`src/rtl/mem_arb_pkg.sv`:
```
// Shared types and constants for the unified-memory arbiter.
package mem_arb_pkg;

  localparam int DEF_AW = 8;
  localparam int DEF_DW = 8;

  localparam logic GNT_IF = 1'b0;
  localparam logic GNT_LS = 1'b1;

  typedef enum logic [1:0] {
    IDLE   = 2'd0,
    ACCESS = 2'd1,
    DONE   = 2'd2
  } mem_arb_state_t;

endpackage

```
`src/rtl/mem_arb_pick.sv`:
```
// Winner select between the fetch and load/store requesters.
// Build option MEM_ARB_ROUND_ROBIN_EN: ties go to the port not granted last.
// Without it, load/store always beats fetch.
module mem_arb_pick
  import mem_arb_pkg::*;
(
  input  logic if_req,
  input  logic ls_req,
  input  logic last_gnt,
  output logic gnt
);

`ifdef MEM_ARB_ROUND_ROBIN_EN
  // On a tie, alternate away from whoever was served last.
  always_comb begin
    gnt = GNT_IF;
    if (if_req && ls_req) begin
      gnt = (last_gnt == GNT_LS) ? GNT_IF : GNT_LS;
    end else if (ls_req) begin
      gnt = GNT_LS;
    end
  end
`else
  // Fixed priority: any load/store request wins over a fetch.
  always_comb begin
    gnt = GNT_IF;
    if (ls_req) begin
      gnt = GNT_LS;
    end
  end

  logic unused_last_gnt;
  assign unused_last_gnt = last_gnt ^ if_req;
`endif

endmodule

```
`src/rtl/mem_arbiter.sv`:
```
// Arbiter sharing the single-port unified memory between instruction fetch
// and load/store. Each grant runs IDLE -> ACCESS -> DONE; memory pins, read
// data, done pulses and busy are all driven from registers.
// Build option MEM_ARB_ROUND_ROBIN_EN selects round-robin tie breaking.
module mem_arbiter
  import mem_arb_pkg::*;
#(
  parameter int AW = DEF_AW,
  parameter int DW = DEF_DW
) (
  input  logic          clock,
  input  logic          reset,
  input  logic          if_req,
  input  logic [AW-1:0] if_addr,
  output logic          if_done,
  output logic [DW-1:0] if_rdata,
  input  logic          ls_req,
  input  logic          ls_we,
  input  logic [AW-1:0] ls_addr,
  input  logic [DW-1:0] ls_wdata,
  output logic          ls_done,
  output logic [DW-1:0] ls_rdata,
  output logic [AW-1:0] mem_a,
  output logic [DW-1:0] mem_wd,
  output logic          mem_we,
  input  logic [DW-1:0] mem_rd,
  output logic          busy
);

  mem_arb_state_t state, state_next;

  logic          gnt, gnt_next;
  logic          last_gnt, last_gnt_next;
  logic          pick_gnt;
  logic [AW-1:0] mem_a_next;
  logic [DW-1:0] mem_wd_next;
  logic          mem_we_next;
  logic          if_done_next, ls_done_next;
  logic [DW-1:0] if_rdata_next, ls_rdata_next;
  logic          busy_next;

  mem_arb_pick u_pick (
    .if_req   (if_req),
    .ls_req   (ls_req),
    .last_gnt (last_gnt),
    .gnt      (pick_gnt)
  );

  // State register; reset abandons any transaction in flight.
  always_ff @(posedge clock or posedge reset) begin
    if (reset) begin
      state <= IDLE;
    end else begin
      state <= state_next;
    end
  end

  // Next state plus next values of every registered output.
  always_comb begin
    state_next    = state;
    gnt_next      = gnt;
    last_gnt_next = last_gnt;
    mem_a_next    = mem_a;
    mem_wd_next   = mem_wd;
    mem_we_next   = 1'b0;
    if_done_next  = 1'b0;
    ls_done_next  = 1'b0;
    if_rdata_next = if_rdata;
    ls_rdata_next = ls_rdata;

    case (state)
      IDLE: begin
        if (if_req || ls_req) begin
          state_next    = ACCESS;
          gnt_next      = pick_gnt;
          last_gnt_next = pick_gnt;
          if (pick_gnt == GNT_LS) begin
            mem_a_next  = ls_addr;
            mem_wd_next = ls_wdata;
            mem_we_next = ls_we;
          end else begin
            mem_a_next  = if_addr;
            mem_wd_next = '0;
          end
        end
      end
      ACCESS: begin
        state_next = DONE;
        if (gnt == GNT_IF) begin
          if_rdata_next = mem_rd;
          if_done_next  = 1'b1;
        end else begin
          if (!mem_we) begin
            ls_rdata_next = mem_rd;
          end
          ls_done_next = 1'b1;
        end
      end
      DONE: begin
        state_next = IDLE;
      end
      default: begin
        state_next = IDLE;
      end
    endcase

    busy_next = (state_next != IDLE);
  end

  // Output and bookkeeping registers; last grant resets to LS so IF wins the first tie.
  always_ff @(posedge clock or posedge reset) begin
    if (reset) begin
      gnt      <= GNT_IF;
      last_gnt <= GNT_LS;
      mem_a    <= '0;
      mem_wd   <= '0;
      mem_we   <= 1'b0;
      if_done  <= 1'b0;
      ls_done  <= 1'b0;
      if_rdata <= '0;
      ls_rdata <= '0;
      busy     <= 1'b0;
    end else begin
      gnt      <= gnt_next;
      last_gnt <= last_gnt_next;
      mem_a    <= mem_a_next;
      mem_wd   <= mem_wd_next;
      mem_we   <= mem_we_next;
      if_done  <= if_done_next;
      ls_done  <= ls_done_next;
      if_rdata <= if_rdata_next;
      ls_rdata <= ls_rdata_next;
      busy     <= busy_next;
    end
  end

endmodule

```
`config.mk`:
```
export PLATFORM = ihp-sg13g2
export DESIGN_NAME = mem_arbiter
export DESIGN_NICKNAME = d
export VERILOG_FILES = /design/src/rtl/mem_arb_pkg.sv /design/src/rtl/mem_arb_pick.sv /design/src/rtl/mem_arbiter.sv
export SDC_FILE = /design/constraint.sdc
export NUM_CORES = 1
export LEC_CHECK = 0
export BUFFER_PORTS_ARGS = -buffer_cell sg13g2_buf_2
export CAP_MARGIN = 20
export CORE_MARGIN = 20
export CORE_UTILIZATION = 48
export CTS_CLUSTER_SIZE = 8
export DETAILED_ROUTE_END_ITERATION = 8
export PLACE_DENSITY = 0.86
export SYNTH_ARGS = -nofsm -noshare
export SYNTH_HDL_FRONTEND = slang
export SYNTH_SLANG_ARGS = --single-unit
```
`constraint.sdc`:
```
create_clock -name clock -period 1.2 [get_ports clock]
set_input_delay 0.06 -clock clock [delete_from_list [all_inputs] [get_ports clock]]
set_output_delay 0.06 -clock clock [all_outputs]
set_load 0.05 [all_outputs]
```
Word level (Yosys, flattened, before mapping)
Cells that the tools add are included.
{ "totals": {"reg_bits": 39, "in_bits": 37} }
{ "classes": {"n_eq_ne": 1, "mux": 12, "bitwise": 2, "reduce_logical": 6} }
{ "op_table": {"columns": ["op", "count"], "rows": [
  ["8-bit 2-to-1 mux", 2],
  ["1-bit 2-to-1 mux", 8],
  ["2-bit case mux with 2 select lines", 1],
  ["2-bit AND reduction", 2],
  ["3-bit AND reduction", 1],
  ["2-bit by 1-bit == test with 1-bit output (second input constant)", 1],
  ["2-bit zero test", 1],
  ["2-bit 2-to-1 mux", 1],
  ["1-bit NOT", 2],
  ["2-bit nonzero test", 1],
  ["1-bit logical OR", 1]
]} }

Depth between registers and ports, before layout
Gate-level depths: netlist (run 1).
{ "logic_depth": {"word_depth": 4, "mapped_depth": 6, "depth_no_buf": 3} }

Modules after synthesis
A second synthesis (run 1) with hierarchy kept.
{ "unflattened": {"hier_cells": 109, "hier_area_um2": 2972.0} }
{ "by_module_without_submodules": {"columns": ["module", "n_inst", "cells_each", "area_per_inst_um2", "seq_area_each_um2"], "rows": [
  ["mem_arbiter", 1, 108, 2964.7, 1959.6],
  ["mem_arb_pick", 1, 1, 7.3, 0.0]
]} }

Least setup slack after synthesis (run 1)
No wires, ideal clock.
{ "synth_timing": {"path_type": "reg-to-reg", "from": "register mem_we", "to": "register ls_rdata[0]", "arrival_time_ns": 0.785, "path_slack_ns": 0.291, "path_stages_with_launch": 3, "path_buffers": 0, "period_less_slack_ns": 0.909, "path_cell_list": "dfrbpq_1 nor3_2 mux2_1"} }
{ "synth_between": {"elab_chain_cells": 2} }
{ "synth_lines": {"columns": ["element", "line", "text"], "rows": [
  ["from (decl)", "mem_arbiter.sv:25", "output logic mem_we,"],
  ["from (signal assigned)", "mem_arbiter.sv:128", "mem_we <= mem_we_next;"],
  ["1-bit NOT (no line)", null, null],
  ["3-bit AND reduction (no line)", null, null],
  ["to (signal assigned)", "mem_arbiter.sv:132", "ls_rdata <= ls_rdata_next;"],
  ["to (decl)", "mem_arbiter.sv:22", "output logic [DW-1:0] ls_rdata,"]
]} }
No other way between the ends.
A chain may end at the register's enable or synchronous reset.

Final worst setup path (run 1)
{ "layout_timing": {"from": "register state[0]", "to": "register mem_a[4]"} }
{ "layout_between": {"elab_chain_cells": 2} }
{ "layout_lines": {"columns": ["element", "line", "text"], "rows": [
  ["from (decl)", "mem_arbiter.sv:30", "mem_arb_state_t state, state_next;"],
  ["from (signal assigned)", "mem_arbiter.sv:54", "state <= state_next;"],
  ["2-bit zero test", "mem_arbiter.sv:71", "case (state)"],
  ["2-bit AND reduction (no line)", null, null],
  ["to (signal assigned)", "mem_arbiter.sv:126", "mem_a <= mem_a_next;"],
  ["to (decl)", "mem_arbiter.sv:23", "output logic [AW-1:0] mem_a,"]
]} }
No other way between the ends.

==> results of run 1 <==
## layout make-up
cell class                 instances  area share
sequential                        39      0.5043
timing repair buffer              90      0.2222
multi-input combinational         60      0.2217
clock buffer                       9     0.03448
inverter                          11     0.01580
clock inverter                     1    0.001437
## how the worst max path moves through the flow
| stage | slack, ns | from | end | cells past startpoint |
|---|---|---|---|---|
| after floorplan | 0.25 | reset | busy | 1 |
| after global placement | 0.22 | state[0] | mem_a[0] | 4 |
| after detailed placement | 0.17 | state[0] | mem_a[4] | 4 |
| after CTS | 0.15 | state[0] | mem_a[4] | 4 |
| after global routing | 0.08 | state[0] | mem_a[7] | 4 |
| final | 0.15 | state[0] | mem_a[4] | 4 |
## stage by stage
stage	cell area, µm²	instances	util	hold slack, ns
2_1_floorplan	2881	116	-	0.1465
3_3_place_gp	3587	196	0.6463	0.2131
3_5_place_dp	3587	196	0.6463	0.2149
4_1_cts	3788	210	0.6826	0.001381
5_1_grt	3788	210	0.6826	0.003012
6_report	3788	210	0.6826	0.007413
## worst max-delay path: cells and delay by family (launching register included)
kind	cells	cell delay, ns
AND/OR/NAND/NOR	2	0.36
flip-flops	1	0.19
buffers and inverters	1	0.19
multiplexers	1	0.19
## cell usage after synthesis
cell type | n | area share
nand2b_2 | 1 | 0.0050
a21oi_1 | 1 | 0.0031
buf_1 | 2 | 0.0050
nor2_1 | 4 | 0.010
inv_1 | 11 | 0.021
dfrbpq_1 | 39 | 0.66
nand3_1 | 8 | 0.025
buf_8 | 1 | 0.0082
or2_1 | 2 | 0.0063
mux2_1 | 32 | 0.20
nor3_2 | 1 | 0.0057
nor2b_1 | 1 | 0.0031
buf_4 | 1 | 0.0050
and2_1 | 2 | 0.0063
buf_2 | 2 | 0.0063
o21ai_1 | 8 | 0.025
## where the power goes
group          total (mW)  switching, mW  internal, mW
registers            2.83          0.199          2.63
logic                2.29           1.47         0.828
clock network       0.548          0.272         0.277
total                5.68           1.94          3.74
## routing by layer
metal   vias up  GRT usage  share of wire
Metal2      502     0.1510           0.50
Metal1      612          -              -
Metal4        0          0         0.0095
Metal5        -          0              0
Metal3       17     0.1021           0.49
## sequential cells by signal (all words and copies together) (netlist names)
name,flops
state,2
mem_wd,8
ls_rdata,8
ls_done,1
mem_a,8
busy,1
gnt,1
if_done,1
mem_we,1
if_rdata,8
## cell families (layout without fill, tap and decap cells)
logic type,Yosys count,count (layout),synth area share
DFF,39,39,0.6631
muxes,32,32,0.2015
and+or+nand+nor,19,19,0.06171
AOI/OAI and AO/OA,9,9,0.02834
buffers and inverters,17,111,0.04534
==> results.md, run 1 <==
- Port buffer count: between 70 and 80
- Layout area overhead: 31.49%
- Reg2Reg Launch Point: state[0]
- Crit Reg-Reg Endpoint: mem_a[4]
- Hold WC Path Type: in -> reg
- RSZ-0062 raised after global routing: no
- Clock transition at path regs: 0.04 ns
- Antenna cells: 0
- FF+latch count, synth: 39
- Clock skew: around 0.004 ns
- P per Cell Area: around 1500 mW/mm²
- Drt wl/cell: ~29 µm
- Share of cells above drive strength 1: 0.4143
- Min-delay src: ls_wdata[2]
- Final slew viol count: 0
- CP cell instances: nor2_1 > nor2b_1 > buf_2 > mux2_1
- Num CTS Buffers: 9
- CORE AREA: around 0.0056 mm²
- CP required: 1.31 ns
- Pre-CTS setup slack: approximately 0.17 ns
- Initial antenna violation count: 0
- Pre-Repair DR Iteration Count: 4
- Drt initial violations: 52
- Setup bufs post-CTS: 0
- Leading cell types in the layout, fill and taps excluded: buf_2 (75), dfrbpq_1 (39), mux2_1 (32), inv_1 (12), buf_1 (10)
- Setup TNS: 0 ns
- GRT Util Overall: 0.06178
- Post-DRT Antenna Nets: 0
- Tightest Pin Transition: approximately 0.36 ns
- Insertion delay to the later sink of the worst-skew pair: about 0.22 ns
- Number of distinct library cells after synthesis: 16
- Mean number of vias per cell: around 5.4
- Worst setup EP type: flip-flop
- DRT Wirelength: roughly 6000 µm
- Cell count of the worst reg-to-reg path: 4
- Wl on Metal2: ~3000 µm
- Max clock buf depth: 2
- Die height: approximately 120 µm
- Worst Path Arrival: roughly 1.2 ns
- CP Class: reg -> reg
- Maximum VDD drop: a little under 9000 µV
- Hold_buf cts: 4
- Sink of the worst hold path: mem_wd[2]
- Slowest cell on the critical path: nor2b_1
- Crit path largest cell delay: ~0.23 ns
- Rel. slew slack: 0.8548
- Tap cells: 0
- Die Area: 0.01380 mm²
- Sequential area share after synthesis: 0.6631
- Largest net degree at the start of global routing: 9
- Via count: between 1k and 1.5k
- I/O pin count: 73
- Status: finished, final reports clean
- Filler cell count: around 240
- Metal3 WL post-DR: ~3000 µm
- Max Cap Violations: 0
- Global-route wire length before repair: between 9000 and 10000 µm
- Metal4 wire len: 57 µm
- Final period util: 0.8755
- Clk root buf: buf_4
- # DRC: 0
- Post-synth net total: about 150
- Post-CTS Resized: 0
- Num rows: 19
- # setup viols final: 0
- Max-fanout violation count: 0
- Initial Util: 0.5191
- Commonest non-fill, non-tap cell in the layout: buf_2
- # clock sinks: 39
- Setup crit start kind: flip-flop
- Post-DP HPWL: about 5000 µm
- Footprint of the multi-input gates: approximately 840 µm²
- Post-synthesis cell count: 116
- RePlAce Congestion: 0.5810
- H-tree depth: 3
- Final Hold Fails: 0
- Static Leak: 141.7 nW
- Nets: about 250
- Hold path cells: 3
- Netlist Area Pre-Place: just under 0.003 mm²
- Maximum clock rate: 951.8 MHz
- Die W: ~120 µm
- Vias in the first global route: ~1.3k
- Fin crit period: around 1.1 ns
- Syn avg cell area: 24.84 µm²
- Reg area: 0.001911 mm²
- Ys Warns: 1
- Overall Power: around 5.7 mW
- Setup ws final: about 0.15 ns
- Worst-path fanout max: 7
- CTS tree: done
- Total gr overflow: 0
- Reg2reg setup slack: about 0.15 ns
No activity file was read; power rests on OpenSTA's default activity.
==> inputs of run 2 (changes only) <==
--- a/config.mk
+++ b/config.mk
@@ -8,10 +8,11 @@
 export BUFFER_PORTS_ARGS = -buffer_cell sg13g2_buf_2
 export CAP_MARGIN = 20
 export CORE_MARGIN = 20
-export CORE_UTILIZATION = 48
+export CORE_UTILIZATION = 44
 export CTS_CLUSTER_SIZE = 8
 export DETAILED_ROUTE_END_ITERATION = 8
-export PLACE_DENSITY = 0.86
+export PLACE_DENSITY = 0.82
 export SYNTH_ARGS = -nofsm -noshare
 export SYNTH_HDL_FRONTEND = slang
+export SYNTH_HIERARCHICAL = 1
 export SYNTH_SLANG_ARGS = --single-unit
==> constraint.sdc (replaced) <==
create_clock -name clock -period 0.9 [get_ports clock]
set_input_delay 0.045 -clock clock [delete_from_list [all_inputs] [get_ports clock]]
set_output_delay 0.045 -clock clock [all_outputs]
set_load 0.05 [all_outputs]
==> run 2 against run 1 <==
Sequential power rose by 32%. Synthesized cell count is 9.5% lower. Critical path depth unchanged. Worst hold slack improved by 0.012 ns. Largest cell class unchanged.
==> results.md, run 2 <==
- Status: finished, final reports clean
- Share of cells above drive strength 1: 0.4567 (+0.04245)
- Final Hold Fails: 0 (unchanged)
- Hold WC Path Type: in -> reg
- Maximum VDD drop: 6663 µV (-24%)
- Insertion delay to the later sink of the worst-skew pair: 0.22 ns (about the same)
- Worst-path fanout max: 7 (unchanged)
- Post-synth net total: 142 (-7.2%)
- Combinational Power Share: 0.400 (-0.004)
- Vias in the first global route: 1229 (-4.5%)
- Static Leak: 165.9 nW (+17%)
- Drt initial violations: 33 (-37%)
- Max clock buf depth: 2 (unchanged)
- Worst setup EP type: flip-flop
- Clock skew: 0.007056 ns (+0.003166 ns)
- Netlist Area Pre-Place: 0.002894 mm² (+0.44%)
- # clock sinks: 39 (unchanged)
- Post-synthesis cell count: 105 (-9.5%)
- RSZ-0062 raised after global routing: no
- Commonest non-fill, non-tap cell in the layout: buf_2
- Max Cap Violations: 0 (unchanged)
- Global-route wire length before repair: 8467 µm (-7.0%)
- Psw: 2.427 mW (+25%)
- Final period util: 0.9530 (+0.07746)
- Antenna cells: 0 (unchanged)
- Setup crit start kind: flip-flop
- Initial Util: 0.4747 (-0.04442)
- Mean number of vias per cell: 5.231 (-2.9%)
- Tightest Pin Transition: 0.2161 ns (-0.1478 ns)
- Sequential power share: 0.493 (-0.006)
- I/O pin count: 73 (unchanged)
- Initial antenna violation count: 0 (unchanged)
- Clk root buf: buf_4
- Die height: 121.1 µm (+3.1%)
- Largest net degree at the start of global routing: 9 (unchanged)
- Max-fanout violation count: 0 (unchanged)
- Overall Power: 7.573 mW (+33%)
- Total gr overflow: 0 (unchanged)
- Setup ws final: 0.04231 ns (-0.1071 ns)
- Drt wl/cell: 28.10 µm (-1.6%)
- Tap cells: 0 (unchanged)
- GRT Util Overall: 0.05652 (-0.005256)
- Pre-Repair DR Iteration Count: 4 (unchanged)
- Min-delay src: mem_rd[6]
- Leading cell types in the layout, fill and taps excluded: buf_2 (72), mux2_1 (40), dfrbpq_1 (38), buf_1 (18), buf_4 (10)
- Num CTS Buffers: 9 (unchanged)
- Die Area: 0.01467 mm² (+6.3%)
- # DRC: 0 (unchanged)
- Rel. slew slack: 0.9138 (+0.05896)
- Final slew viol count: 0 (unchanged)
- CORE AREA: 0.006096 mm² (+9.8%)
- Nets: 240 (-3.2%)
- DP Area: 0.003698 mm² (+3.1%)
- Fin crit period: 0.8577 ns (-0.1929 ns)
- Switching share of power: 0.3205 (-0.02072)
- CTS tree: done
- Die W: 121.1 µm (+3.1%)
- Final instance area: 0.003954 mm² (+4.4%)
- Pre-CTS setup slack: 0.03421 ns (-0.1337 ns)
- RePlAce Congestion: 0.5918 (+1.9%)
- # setup viols final: 0 (unchanged)
- Num rows: 20 (+1)
- H-tree depth: 3 (unchanged)
- Clock transition at path regs: 0.04 ns (about the same)
- Maximum clock rate: 1166 MHz (+22%)
- P per Cell Area: 1915 mW/mm² (+28%)
- Via count: 1088 (-3.8%)
- Filler cell count: 286 (+19%)
- Clock power frac: 0.108 (+0.011)
- Pint: 5.145 mW (+38%)
- CP required: 1.00 ns (-0.31 ns)
- Layout area overhead: 36.61%
- Reg2Reg Launch Point: state[1]
- Port buffer count: 72 (unchanged)
- Reg2reg setup slack: 0.04 ns (-0.11 ns)
- Ys Warns: 4 (+3)
- Critical path origin: state[1]
- Post-DP HPWL: 4811 µm (-3.0%)
- CP Class: reg -> reg
- Worst Path Arrival: 0.96 ns (-0.20 ns)
- DRT Wirelength: 5844 µm (-2.5%)
- Syn avg cell area: 27.56 µm² (+11%)
- Post-DRT Antenna Nets: 0 (unchanged)
[run 2: layout make-up]
class	count	area [µm²]	area share
flip-flops and latches	39	1912	0.4837
repair buffers	93	921.7	0.2331
multi-input cells	57	910.8	0.2304
clock buffers	15	174.2	0.04406
inverters	3	29.03	0.007343
clock inverters	1	5.443	0.001377
[run 2: per-stage QoR]
step	std cells	setup TNS, ns	hold WS [ns]	utilization
2_1_floorplan	105	-0.3511	0.1405	-
3_3_place_gp	186	0	0.2160	0.6065
3_5_place_dp	186	0	0.2156	0.6065
4_1_cts	203	0	0.009457	0.6387
5_1_grt	208	0	0.002049	0.6485
6_report	208	0	0.01929	0.6485
[run 2: worst paths after layout]
kind	endpoint	cells after the start
worst max-delay path	gnt	4
worst min-delay path	if_rdata[6]	2
worst max register to register	gnt	4
worst min register to register	busy	1
max in group asynchronous	ls_rdata[1]	3
min in group asynchronous	state[0]	2
[run 2: worst max-delay path, cell delays in order (launching register included)]
cell	delay [ns]
dfrbpq_1	0.21
nor3_1	0.13
buf_4	0.14
buf_8	0.09
mux2_2	0.17
[run 2: timing repair]
action / in CTS / in global routing
endpoints found under the hold margin: 1 / 2
hold buffers: 1 / 2
resized for setup: 0 / 2
setup buffers: 0 / 3
setup endpoints to repair: 0 / 11
[run 2: layer usage]
metal,GRT usage,vias to the layer above,routed length (µm)
Metal2,0.1247,487,2765
Metal1,-,595,-
Metal5,0,-,0
Metal4,0,0,9
Metal3,0.1034,6,3069
[run 2: power by group through the flow]
stage	Sequential (mW)	Combinational [mW]	Clock [mW]
final	3.73	3.03	0.816
after global routing	3.79	3.17	0.914
after CTS	3.74	3.02	0.839
after detailed placement	3.76	3.02	0
after global placement	3.74	2.98	0
after floorplan	4.90	0.863	0
